$ cat src/rtl/mem_stage_pkg.sv
// mem_stage_pkg: shared opcodes, funct3 codes, FSM states and access checks for the memory stage
package mem_stage_pkg;
  localparam logic [6:0] I_type_ld = 7'b0000011;
  localparam logic [6:0] S_type = 7'b0100011;
  localparam logic [31:0] nop = 32'h0000_0013;
  localparam logic [2:0] F3_B = 3'd0;
  localparam logic [2:0] F3_H = 3'd1;
  localparam logic [2:0] F3_W = 3'd2;
  localparam logic [2:0] F3_BU = 3'd4;
  localparam logic [2:0] F3_HU = 3'd5;
  localparam logic [1:0] IDLE = 2'd0;
  localparam logic [1:0] BUSY = 2'd1;
  localparam logic [1:0] DONE = 2'd2;
  function automatic logic misaligned(input logic is_ld, input logic [2:0] f3, input logic [1:0] lane);
    logic bad;
    bad = f3 == 3'd3 || f3 == 3'd6 || f3 == 3'd7 || (!is_ld && f3[2]);
    return bad || (f3[1:0] == 2'b01 && lane[0]) || (f3 == F3_W && lane != 2'b00);
  endfunction
endpackage

$ cat src/rtl/load_extend.sv
// load_extend: picks the lane byte/halfword out of a read word and sign- or zero-extends it
module load_extend import mem_stage_pkg::*; (
  input  logic [31:0] rdata,
  input  logic [1:0]  lane,
  input  logic [2:0]  funct3,
  output logic [31:0] result
);
  logic [7:0] b;
  logic [15:0] h;
  // lane select then extension by load width
  always_comb begin
    b = rdata[{lane, 3'b000} +: 8];
    h = lane[1] ? rdata[31:16] : rdata[15:0];
    result = funct3 == F3_B  ? {{24{b[7]}}, b} :
             funct3 == F3_H  ? {{16{h[15]}}, h} :
             funct3 == F3_W  ? rdata :
             funct3 == F3_BU ? {24'b0, b} :
             funct3 == F3_HU ? {16'b0, h} : '0;
  end
endmodule

$ cat src/rtl/mem_stage.sv
// mem_stage: load/store stage driving a single-outstanding req/ack data bus and the MA pipeline register
module mem_stage import mem_stage_pkg::*; (
  input  logic        clk1,
  input  logic        rst,
  input  logic [31:0] EX_PC,
  input  logic [31:0] EX_instruction,
  input  logic [31:0] EX_aluresult,
  input  logic [31:0] EX_op2,
  output logic        dmem_req,
  output logic        dmem_we,
  output logic [31:0] dmem_addr,
  output logic [31:0] dmem_wdata,
  output logic [3:0]  dmem_wstrb,
  input  logic [31:0] dmem_rdata,
  input  logic        dmem_ack,
  output logic        mem_stall,
  output logic [31:0] MA_PC,
  output logic [31:0] MA_instruction,
  output logic [31:0] MA_aluresult,
  output logic [31:0] MA_ldresult,
  output logic        MA_misaligned
);
  logic [1:0] state;
  logic [2:0] f3;
  logic [1:0] lane;
  logic is_ld, is_st, mis, go;
  logic [31:0] wdata_n, ext, ld_buf;
  logic [3:0] wstrb_n;
  assign f3 = EX_instruction[14:12];
  assign lane = EX_aluresult[1:0];
  load_extend u_ext (.rdata(dmem_rdata), .lane(lane), .funct3(f3), .result(ext));
  // decode, store formatting and stall; EX is frozen while stalled so its fields stay valid through BUSY
  always_comb begin
    is_ld = EX_instruction[6:0] == I_type_ld;
    is_st = EX_instruction[6:0] == S_type;
    mis = (is_ld || is_st) && misaligned(is_ld, f3, lane);
    go = (is_ld || is_st) && !mis;
    wdata_n = f3[1:0] == 2'b00 ? {4{EX_op2[7:0]}} : f3[1:0] == 2'b01 ? {2{EX_op2[15:0]}} : EX_op2;
    wstrb_n = !is_st ? 4'b0000 : f3[1:0] == 2'b00 ? 4'b0001 << lane : f3[1:0] == 2'b01 ? 4'b0011 << lane : 4'b1111;
    mem_stall = (state == IDLE && go) || state == BUSY;
  end
  // bus FSM: launch registered request, wait for ack, buffer load data for one DONE cycle
  always_ff @(posedge clk1 or posedge rst) begin
    if (rst) begin
      state <= IDLE;
      dmem_req <= 1'b0;
      dmem_we <= 1'b0;
      dmem_addr <= '0;
      dmem_wdata <= '0;
      dmem_wstrb <= '0;
      ld_buf <= '0;
    end else if (state == IDLE && go) begin
      state <= BUSY;
      dmem_req <= 1'b1;
      dmem_we <= is_st;
      dmem_addr <= {EX_aluresult[31:2], 2'b00};
      dmem_wdata <= wdata_n;
      dmem_wstrb <= wstrb_n;
    end else if (state == BUSY && dmem_ack) begin
      state <= DONE;
      dmem_req <= 1'b0;
      ld_buf <= dmem_we ? '0 : ext;
    end else if (state != IDLE && state != BUSY) begin
      state <= IDLE;
    end
  end
  // MA register: captures on every non-stalled IDLE edge and on DONE, holds otherwise
  always_ff @(posedge clk1 or posedge rst) begin
    if (rst) begin
      MA_PC <= '0;
      MA_instruction <= nop;
      MA_aluresult <= '0;
      MA_ldresult <= '0;
      MA_misaligned <= 1'b0;
    end else if ((state == IDLE && !go) || state == DONE) begin
      MA_PC <= EX_PC;
      MA_instruction <= EX_instruction;
      MA_aluresult <= EX_aluresult;
      MA_ldresult <= state == DONE ? ld_buf : '0;
      MA_misaligned <= state == IDLE && mis;
    end
  end
endmodule

$ cat config.mk
export PLATFORM = ihp-sg13g2
export DESIGN_NAME = mem_stage
export DESIGN_NICKNAME = d
export VERILOG_FILES = /design/src/rtl/mem_stage_pkg.sv /design/src/rtl/load_extend.sv /design/src/rtl/mem_stage.sv
export SDC_FILE = /design/constraint.sdc
export NUM_CORES = 1
export LEC_CHECK = 0
export BUFFER_PORTS_ARGS = -buffer_cell sg13g2_buf_2
export CAP_MARGIN = 15
export CORE_ASPECT_RATIO = 1.2
export CORE_UTILIZATION = 55
export DETAILED_ROUTE_END_ITERATION = 10
export GPL_TIMING_DRIVEN = 0
export PLACE_DENSITY = 0.95
export REMOVE_ABC_BUFFERS = 1
export SLEW_MARGIN = 25
export SYNTH_ARGS = -nofsm -noshare
export SYNTH_HDL_FRONTEND = slang
export SYNTH_SLANG_ARGS = --single-unit
export TNS_END_PERCENT = 10
$ cat constraint.sdc
create_clock -name clk1 -period 7.8 [get_ports clk1]
set_input_delay 1.17 -clock clk1 [delete_from_list [all_inputs] [get_ports clk1]]
set_output_delay 1.17 -clock clk1 [all_outputs]
set_load 0.01 [all_outputs]
==> flow_metrics.env, run 1 <==
export IMPL_status="finished, final reports clean"
export IMPL_yosysUniqueCellTypes=31
export IMPL_metal4_usage_pct=0.758
export IMPL_grt_max_degree=9
export IMPL_vdd_drop_max_mv=2.82
export IMPL_synth_most_common_cell="dfrbpq_1"
export IMPL_r2r_slack_ns=5.91
export IMPL_grt_busiest_layer="Metal2"
export IMPL_drtIter0Drc=617
export IMPL_postCtsSetupBuffers=0
export IMPL_diodes=0
export IMPL_worst_pin_slew_ns=0.378
export IMPL_yosys_warnings=1
export IMPL_root_buffer="buf_8"
export IMPL_gp_congestion=0.535
export IMPL_hold_depth=2
export IMPL_drt_wl_total_um=47200
export IMPL_synth_avg_cell_area_um2=22.4
export IMPL_path_delay_family="buffers and inverters"
export IMPL_die_h_um=231
export IMPL_taps=0
export IMPL_max_cap_viol_count=0
export IMPL_area_delta_synth_final_pct=29.5
export IMPL_final_hold_violation_count=0
export IMPL_slew_headroom_pct=84.9
export IMPL_crit_chain="buf_2 -> buf_1 -> buf_1 -> nor2_1 -> buf_1 -> o21ai_1 -> a21oi_1 -> buf_2"
export IMPL_synth_seq_cells=231
export IMPL_antenna_found_initial=0
export IMPL_yosys_area_top_type_share_pct=64.4
export IMPL_drv_slew=0
export IMPL_synth_seq_area_share_pct=64.4
export IMPL_setup_violations=0
export IMPL_period_share_pct=44.1
export IMPL_die_w_um=198
export IMPL_rsz0062_at_grt="false"
export IMPL_drive_gt1_share_pct=32.5
export IMPL_vias=8144
export IMPL_hold_path_class="reg -> reg"
export IMPL_hpwl_um=36200
export IMPL_drcViolationCount=0
export IMPL_max_clock_path_buffers=3
export IMPL_path_max_fanout=8
export IMPL_io_buffers=360
export IMPL_cts_resized=0
export IMPL_cp_slowest_cell="buf_1"
export IMPL_grt_pass1_wl_um=68600
export IMPL_path_depth=8
export IMPL_drv_fanout=0
export IMPL_period_needed_ns=3.44
export IMPL_start_util_pct=56.1
export IMPL_grt_metal2_usage_pct=34.7
export IMPL_r2r_start="state[0]$_DFFE_PP0P_"
export IMPL_end_kind="output port"
export IMPL_start_kind="input pin"
export IMPL_clk_latency_ns=0.29
export IMPL_reg2reg_depth=8
export IMPL_p_leak_nw=741
export IMPL_min_to="dmem_wdata[23]$_DFFE_PP0P_"
export IMPL_synth_cells_most_frequent="dfrbpq_1 (231), mux2_1 (138), nand2_1 (78)"
export IMPL_fin_tns_setup_ns=0
export IMPL_yosys_area_top_type="dfrbpq_1"
export IMPL_ys_top_cells_by_area="dfrbpq_1 (64%), mux2_1 (14%), a22oi_1 (4.4%)"
export IMPL_cp_common_cell="buf_1"
export IMPL_power_density_mw_per_mm2=131
export IMPL_use_metal3_pct=19.3
export IMPL_post_place_ws_ns=4.05
export IMPL_clock_sinks=231
export IMPL_ios=363
export IMPL_arrival_ns=2.27
export IMPL_clk_pin_slew_ns=0.02
export IMPL_cts_max_level=3
export IMPL_slowest_delay_ns=0.23
export IMPL_first_pass_iters=4
export IMPL_cts_buffers=38
export IMPL_placeableCoreArea_mm2=0.0314
export IMPL_min_from="dmem_wdata[23]$_DFFE_PP0P_"
export IMPL_crit_buf_inv=5
export IMPL_required_ns=6.63
export IMPL_fin_worst_skew_ns=0.00668
export IMPL_die_area_mm2=0.0458
export IMPL_grt_pass1_vias=8293
export IMPL_tritoncts="built"
export IMPL_criticalPathCategory="in -> out"
export IMPL_reg2reg_to="MA_PC[28]$_DFFE_PP0P_"
export IMPL_via_per_inst=6.52
export IMPL_grt_overflow=0
export IMPL_syn_area_mm2=0.0176
export IMPL_cts_hold_buffers=0
export IMPL_netlist_instances=784
export IMPL_setup_slack_ns=4.36
export IMPL_grt_usage_pct=13.3
export IMPL_max_freq_ghz=0.291
export IMPL_wl_per_cell_um=37.8
export IMPL_yosys_most_used_dff="dfrbpq_1"
export IMPL_fin_nets=1411
export IMPL_core_rowCount=51
export IMPL_final_antenna_net_count=0
-- flip-flops by register name, summed over array words and instances, names as in the netlist --
| signal | flops |
|---|---|
| dmem_req | 1 |
| dmem_addr | 30 |
| MA_PC | 32 |
| MA_misaligned | 1 |
| dmem_wstrb | 4 |
| MA_aluresult | 32 |
| state | 2 |
| dmem_we | 1 |
| ld_buf | 32 |
| MA_instruction | 32 |
| dmem_wdata | 32 |
| MA_ldresult | 32 |
-- through the flow --
step	area (µm²)	hold slack [ns]	util [%]	cells	power (mW)
after global placement	20200	0.270	64.4	1084	1.96
after floorplan	16900	0.263	-	724	1.84
after global routing	22800	0.297	72.6	1250	3.04
after CTS	22800	0.283	72.6	1250	2.97
final	22800	0.278	72.6	1250	2.97
after detailed placement	21100	0.276	67.3	1208	1.94
-- routing by layer --
| layer | up-vias | part of all wire (%) | wire length, µm |
|---|---|---|---|
| Metal1 | 3860 | - | - |
| Metal2 | 3980 | 53 | 25200 |
| Metal3 | 304 | 42 | 19900 |
| Metal4 | 0 | 4.5 | 2130 |
| Metal5 | - | 0 | 0 |
-- worst min-delay path: cells and delay by family, from the launching register on --
kind	cells	cell delay, ns
compound gates	1	0.04
simple gates	1	0.03
flops	1	0.17
-- placed cells by master (no fill, tap or decap), types with 2 or more instances in the layout --
| master | synthesis | final |
|---|---|---|
| buf_8 | 3 | 9 |
| mux2_1 | 138 | 138 |
| nand2_1 | 78 | 78 |
| o21ai_1 | 53 | 53 |
| nand3b_1 | 2 | 2 |
| and2_1 | 2 | 2 |
| buf_16 | 1 | 32 |
| nor2b_1 | 28 | 28 |
| buf_2 | 24 | 360 |
| nor2_1 | 8 | 8 |
| buf_1 | 21 | 124 |
| a22oi_1 | 71 | 71 |
| nor4_2 | 2 | 2 |
| inv_1 | 43 | 44 |
| a21o_1 | 3 | 3 |
| nand2b_1 | 2 | 2 |
| tielo | 1 | 2 |
| or2_1 | 4 | 4 |
| a21oi_1 | 47 | 47 |
| dfrbpq_1 | 231 | 231 |
-- power breakdown --
group / internal [mW] / switching [mW]
Clock: 0.680 / 0.352
Sequential: 1.69 / 0.0318
Combinational: 0.102 / 0.112
-- worst max path at each step --
stage | startpoint | slack (ns) | endpoint
4_1_cts | EX_instruction[13] | 4.35 | MA_PC[28]$_DFFE_PP0P_
6_report | EX_instruction[12] | 4.36 | mem_stall
3_5_place_dp | EX_instruction[13] | 4.05 | MA_PC[19]$_DFFE_PP0P_
5_1_grt | EX_instruction[13] | 4.22 | MA_PC[28]$_DFFE_PP0P_
2_1_floorplan | rst | 2.51 | MA_PC[0]$_DFFE_PP0P_
3_3_place_gp | rst | 1.18 | MA_ldresult[28]$_DFFE_PP0P_
-- logic make-up after synthesis --
family                 count (synthesis)  synth area share [%]
other                                  1                0.0413
and+or+nand+nor                      134                  6.34
muxes                                138                  14.2
AOI/OAI and AO/OA                    176                  9.92
buffers and inverters                104                  5.09
DFF                                  231                  64.4
-- final cells by class --
cell class	count	area [µm²]
tie	2	14.5
clock inverter	1	5.44
inverter	43	234
sequential	231	11300
multi-input combinational	448	5370
fill	1246	8600
timing repair buffer	484	4170
clock buffer	41	1660
No activity file was read; power rests on OpenSTA's default activity.
==> inputs of run 2 (changes only) <==
--- a/config.mk
+++ b/config.mk
@@ -8,10 +8,10 @@
 export BUFFER_PORTS_ARGS = -buffer_cell sg13g2_buf_2
 export CAP_MARGIN = 15
 export CORE_ASPECT_RATIO = 1.2
-export CORE_UTILIZATION = 55
+export CORE_UTILIZATION = 46
 export DETAILED_ROUTE_END_ITERATION = 10
 export GPL_TIMING_DRIVEN = 0
-export PLACE_DENSITY = 0.95
+export PLACE_DENSITY = 0.86
 export REMOVE_ABC_BUFFERS = 1
 export SLEW_MARGIN = 25
 export SYNTH_ARGS = -nofsm -noshare
==> constraint.sdc (replaced) <==
create_clock -name clk1 -period 3.1 [get_ports clk1]
set_input_delay 0.465 -clock clk1 [delete_from_list [all_inputs] [get_ports clk1]]
set_output_delay 0.465 -clock clk1 [all_outputs]
set_load 0.01 [all_outputs]
==> flow_metrics.env, run 2 (same netlist as run 1, synthesis figures left out) <==
export IMPL_grt_usage_pct=10.9
export IMPL_gp_congestion=0.535
export IMPL_reg2reg_depth=11
export IMPL_die_h_um=249
export IMPL_area_delta_synth_final_pct=29.6
export IMPL_via_per_inst=6.33
export IMPL_drt_wl_total_um=45300
export IMPL_setup_slack_ns=0.675
export IMPL_crit_buf_inv=8
export IMPL_antenna_found_initial=0
export IMPL_criticalPathCategory="in -> reg"
export IMPL_clk_latency_ns=0.29
export IMPL_placed_cell_area_mm2=0.0211
export IMPL_die_w_um=213
export IMPL_pwr_share_clk_pct=34.8
export IMPL_io_buffers=360
export IMPL_totalPowerFinal_mw=7.45
export IMPL_post_place_ws_ns=0.314
export IMPL_cp_common_cell="buf_1"
export IMPL_cp_slowest_cell="buf_1"
export IMPL_required_ns=3.27
export IMPL_power_density_mw_per_mm2=327
export IMPL_final_hold_violation_count=0
export IMPL_path_delay_family="buffers and inverters"
export IMPL_slowest_delay_ns=0.28
export IMPL_slew_headroom_pct=83.8
export IMPL_utilization_pct=60.4
export IMPL_cts_resized=0
export IMPL_finalInstanceArea_mm2=0.0228
export IMPL_die_area_mm2=0.0532
export IMPL_fin_nets=1413
export IMPL_tritoncts="built"
export IMPL_drv_fanout=0
export IMPL_placeableCoreArea_mm2=0.0377
export IMPL_final_antenna_net_count=0
export IMPL_wl_per_cell_um=36.2
export IMPL_diodes=0
export IMPL_vdd_drop_max_mv=3.80
export IMPL_max_clock_path_buffers=3
export IMPL_dp_cells=1210
export IMPL_drtIter0Drc=593
export IMPL_grt_overflow=0
export IMPL_worst_pin_slew_ns=0.406
export IMPL_postCtsSetupBuffers=0
export IMPL_setup_violations=0
export IMPL_start_kind="input pin"
export IMPL_reg2reg_to="ld_buf[29]$_DFFE_PP0P_"
export IMPL_holdWs_ns=0.283
export IMPL_r2r_slack_ns=1.26
export IMPL_status="finished, final reports clean"
export IMPL_hold_path_class="reg -> reg"
export IMPL_crit_start="EX_instruction[12]"
export IMPL_core_rowCount=56
export IMPL_max_freq_ghz=0.412
export IMPL_stdcell_count=1252
export IMPL_rsz0062_at_grt="false"
export IMPL_path_depth=12
export IMPL_hpwl_um=36000
export IMPL_cts_buffers=38
export IMPL_final_common_cell="buf_2"
export IMPL_p_comb_share_pct=7.0
export IMPL_max_cap_viol_count=0
export IMPL_fin_tns_setup_ns=0
export IMPL_grt_max_degree=9
export IMPL_path_max_fanout=8
export IMPL_end_kind="flop"
export IMPL_vias=7931
export IMPL_pwr_share_seq_pct=58.2
export IMPL_r2r_start="state[0]$_DFFE_PP0P_"
export IMPL_period_share_pct=78.2
export IMPL_first_pass_iters=4
export IMPL_grt_pass1_wl_um=65200
export IMPL_switching_share_pct=16.4
export IMPL_p_leak_nw=1120
export IMPL_drive_gt1_share_pct=32.4
export IMPL_hold_depth=2
export IMPL_setup_worst_path_end="MA_PC[25]$_DFFE_PP0P_"
export IMPL_taps=0
export IMPL_grt_pass1_vias=8198
export IMPL_fin_worst_skew_ns=0.00729
export IMPL_root_buffer="buf_8"
export IMPL_period_needed_ns=2.42
export IMPL_final_cell_mix="buf_2 (360), dfrbpq_1 (231), mux2_1 (138), buf_1 (126), nand2_1 (78)"
export IMPL_clk_pin_slew_ns=0.02
export IMPL_start_util_pct=46.6
export IMPL_cts_hold_buffers=0
export IMPL_crit_chain="buf_2 -> buf_1 -> buf_1 -> buf_1 -> a221oi_1 -> or2_1 -> a21oi_1 -> buf_1 -> buf_1 -> buf_1 -> buf_1 -> mux2_1"
export IMPL_clock_sinks=231
export IMPL_drcViolationCount=0
export IMPL_ios=363
export IMPL_p_sw_mw=1.22
export IMPL_cts_max_level=3
export IMPL_drv_slew=0
export IMPL_arrival_ns=2.59
export IMPL_p_int_mw=6.23
==> run 2: layer usage <==
metal   track usage [%]  part of all wire [%]  wire [µm]  vias to the layer above
Metal1                -                     -          -                     3866
Metal2             28.1                    54      24200                     3831
Metal3             16.2                    43      19300                      231
Metal4            0.338                   3.8       1700                        3
Metal5                0                 0.051         23                        -
==> run 2: cell type report <==
type | instances | area, µm²
Clock buffer | 41 | 1660
Clock inverter | 1 | 5.44
Fill cell | 1837 | 14900
Inverter | 43 | 234
Multi-Input combinational cell | 448 | 5370
Sequential cell | 231 | 11300
Tie cell | 2 | 14.5
Timing Repair Buffer | 486 | 4180
==> run 2: worst min-delay path by stage <==
stage / slack, ns / end / start
final: 0.28 / MA_instruction[0]$_DFFE_PP1P_ / MA_instruction[0]$_DFFE_PP1P_
after global routing: 0.30 / dmem_wdata[18]$_DFFE_PP0P_ / dmem_wdata[18]$_DFFE_PP0P_
after CTS: 0.28 / MA_instruction[0]$_DFFE_PP1P_ / MA_instruction[0]$_DFFE_PP1P_
after detailed placement: 0.28 / MA_instruction[0]$_DFFE_PP1P_ / MA_instruction[0]$_DFFE_PP1P_
after global placement: 0.27 / dmem_wdata[22]$_DFFE_PP0P_ / dmem_wdata[22]$_DFFE_PP0P_
after floorplan: 0.26 / MA_instruction[0]$_DFFE_PP1P_ / MA_instruction[0]$_DFFE_PP1P_
==> run 2: power groups by stage <==
| stage | clock, mW | combinational [mW] | sequential [mW] |
|---|---|---|---|
| 2_1_floorplan | 0 | 0.199 | 4.43 |
| 3_3_place_gp | 0 | 0.498 | 4.42 |
| 3_5_place_dp | 0 | 0.521 | 4.36 |
| 4_1_cts | 2.60 | 0.525 | 4.34 |
| 5_1_grt | 2.71 | 0.565 | 4.35 |
| 6_report | 2.59 | 0.524 | 4.34 |
==> run 2: worst min-delay path: cells and delay by family, from the launching register on <==
kind             cells  cell delay (ns)
flip-flops           1             0.17
AND/OR/NAND/NOR      1             0.04
AO/OA/AOI/OAI        1             0.04
==> inputs of run 3 (changes only) <==
--- a/config.mk
+++ b/config.mk
@@ -8,10 +8,10 @@
 export BUFFER_PORTS_ARGS = -buffer_cell sg13g2_buf_2
 export CAP_MARGIN = 15
 export CORE_ASPECT_RATIO = 1.2
-export CORE_UTILIZATION = 46
+export CORE_UTILIZATION = 51
 export DETAILED_ROUTE_END_ITERATION = 10
 export GPL_TIMING_DRIVEN = 0
-export PLACE_DENSITY = 0.86
+export PLACE_DENSITY = 0.9
 export REMOVE_ABC_BUFFERS = 1
 export SLEW_MARGIN = 25
 export SYNTH_ARGS = -nofsm -noshare
==> constraint.sdc (replaced) <==
create_clock -name clk1 -period 2.5 [get_ports clk1]
set_input_delay 0.375 -clock clk1 [delete_from_list [all_inputs] [get_ports clk1]]
set_output_delay 0.375 -clock clk1 [all_outputs]
set_load 0.01 [all_outputs]
==> flow_metrics.env, run 3 (same netlist as run 1, synthesis figures left out) <==
export IMPL_drt_wl_total_um=46600
export IMPL_cp_slowest_cell="buf_1"
export IMPL_final_hold_violation_count=0
export IMPL_hold_path_class="in -> reg"
export IMPL_crit_chain="buf_2 -> buf_1 -> buf_1 -> buf_1 -> a221oi_1 -> or2_1 -> a21oi_2 -> buf_1 -> buf_1 -> buf_1 -> buf_1 -> mux2_1"
export IMPL_cts_max_level=3
export IMPL_first_pass_iters=5
export IMPL_grt_max_degree=9
export IMPL_worst_pin_slew_ns=0.365
export IMPL_via_per_inst=6.39
export IMPL_p_leak_nw=891
export IMPL_period_needed_ns=2.36
export IMPL_cts_resized=0
export IMPL_vdd_drop_max_mv=5.42
export IMPL_drive_gt1_share_pct=32.6
export IMPL_vias=7977
export IMPL_setup_violations=0
export IMPL_regArea_mm2=0.0113
export IMPL_grt_pass1_vias=8285
export IMPL_ios=363
export IMPL_final_antenna_net_count=0
export IMPL_wl_metal3_um=19400
export IMPL_max_freq_ghz=0.424
export IMPL_max_clock_path_buffers=3
export IMPL_rsz0062_at_grt="false"
export IMPL_required_ns=2.66
export IMPL_drv_slew=0
export IMPL_slew_headroom_pct=85.4
export IMPL_start_util_pct=51.9
export IMPL_clock_sinks=231
export IMPL_slowest_delay_ns=0.28
export IMPL_cp_common_cell="buf_1"
export IMPL_drcViolationCount=0
export IMPL_fin_nets=1409
export IMPL_die_w_um=205
export IMPL_gp_congestion=0.542
export IMPL_die_h_um=238
export IMPL_cts_hold_buffers=0
export IMPL_finalInstanceArea_mm2=0.0228
export IMPL_die_area_mm2=0.0488
export IMPL_drtIter0Drc=697
export IMPL_crit_buf_inv=8
export IMPL_power_density_mw_per_mm2=407
export IMPL_drv_fanout=0
export IMPL_nFillCells=1474
export IMPL_totalPowerFinal_mw=9.26
export IMPL_final_cell_mix="buf_2 (360), dfrbpq_1 (231), mux2_1 (138), buf_1 (122), nand2_1 (78)"
export IMPL_path_max_fanout=8
export IMPL_root_buffer="buf_8"
export IMPL_final_common_cell="buf_2"
export IMPL_cts_buffers=38
export IMPL_io_buffers=360
export IMPL_placed_cell_area_mm2=0.0211
export IMPL_grt_pass1_wl_um=68100
export IMPL_grt_usage_pct=12.4
export IMPL_criticalPathCategory="in -> reg"
export IMPL_max_cap_viol_count=0
export IMPL_placeableCoreArea_mm2=0.0338
export IMPL_start_kind="input pin"
export IMPL_route_metal4_wl_um=2100
export IMPL_clk_pin_slew_ns=0.02
export IMPL_core_rowCount=53
export IMPL_multi_input_area_mm2=0.00537
export IMPL_wl_per_cell_um=37.3
export IMPL_diodes=0
export IMPL_taps=0
export IMPL_fin_worst_skew_ns=0.00995
export IMPL_status="finished, final reports clean"
export IMPL_area_delta_synth_final_pct=29.4
export IMPL_antenna_found_initial=0
export IMPL_end_kind="flop"
export IMPL_tritoncts="built"
export IMPL_path_delay_family="buffers and inverters"
export IMPL_arrival_ns=2.52
export IMPL_hpwl_um=36000
export IMPL_wl_metal2_um=25000
export IMPL_clk_latency_ns=0.29
export IMPL_postCtsSetupBuffers=0
export IMPL_period_share_pct=94.4
export IMPL_grt_overflow=0
[run 3: power by group]
group,internal (mW),switching [mW]
sequential,5.29,0.0957
combinational,0.317,0.343
clock,2.12,1.10
total,7.72,1.54
[run 3: layout make-up]
class | instances | share of cell area (%)
Clock buffer | 41 | 7.31
Inverter | 43 | 1.03
Clock inverter | 1 | 0.0239
Sequential cell | 231 | 49.7
Timing Repair Buffer | 482 | 18.2
Multi-Input combinational cell | 448 | 23.6
Tie cell | 2 | 0.0638
[run 3: layer usage]
layer / track usage (%) / up-vias / share of wire (%)
Metal5: 0 / - / 0.011
Metal4: 0.909 / 2 / 4.5
Metal3: 17.8 / 243 / 42
Metal2: 32.5 / 3888 / 54
Metal1: - / 3844 / -
[run 3: path summary, 6_finish.rpt]
kind / from / to / slack (ns) / depth (start not counted)
worst max-delay path: EX_instruction[13] / MA_PC[27]$_DFFE_PP0P_ / 0.14 / 12
worst min register to register: MA_instruction[0]$_DFFE_PP1P_ / MA_instruction[0]$_DFFE_PP1P_ / 0.28 / 2
worst min-delay path: EX_instruction[1] / MA_instruction[1]$_DFFE_PP1P_ / 0.24 / 2
min in group asynchronous: rst / ld_buf[9]$_DFFE_PP0P_ / 0.69 / 4
worst max register to register: state[0]$_DFFE_PP0P_ / ld_buf[18]$_DFFE_PP0P_ / 0.62 / 11
max in group asynchronous: rst / MA_PC[13]$_DFFE_PP0P_ / 1.08 / 7
[run 3: worst reg2reg max path: stages (launching register included)]
cell and delay (ns):
dfrbpq_1 0.19, buf_1 0.16, nand3b_1 0.11, buf_1 0.16, buf_1 0.20, or2_1 0.15
buf_1 0.16, nor2_2 0.09, buf_1 0.18, buf_1 0.22, a22oi_1 0.10, nand2_1 0.05
[run 3: per-stage QoR]
step                hold WS (ns)  util, %  instances  setup TNS, ns  setup slack, ns
floorplan                  0.263        -        724        -558.02            -1.99
global placement           0.270     59.7       1084       -1034.84            -3.33
detailed placement         0.276     62.3       1206          -2.51           -0.255
finish                     0.241     67.2       1248              0            0.140
global route               0.209     67.2       1248              0          0.00592
CTS                        0.221     67.2       1248              0           0.0198
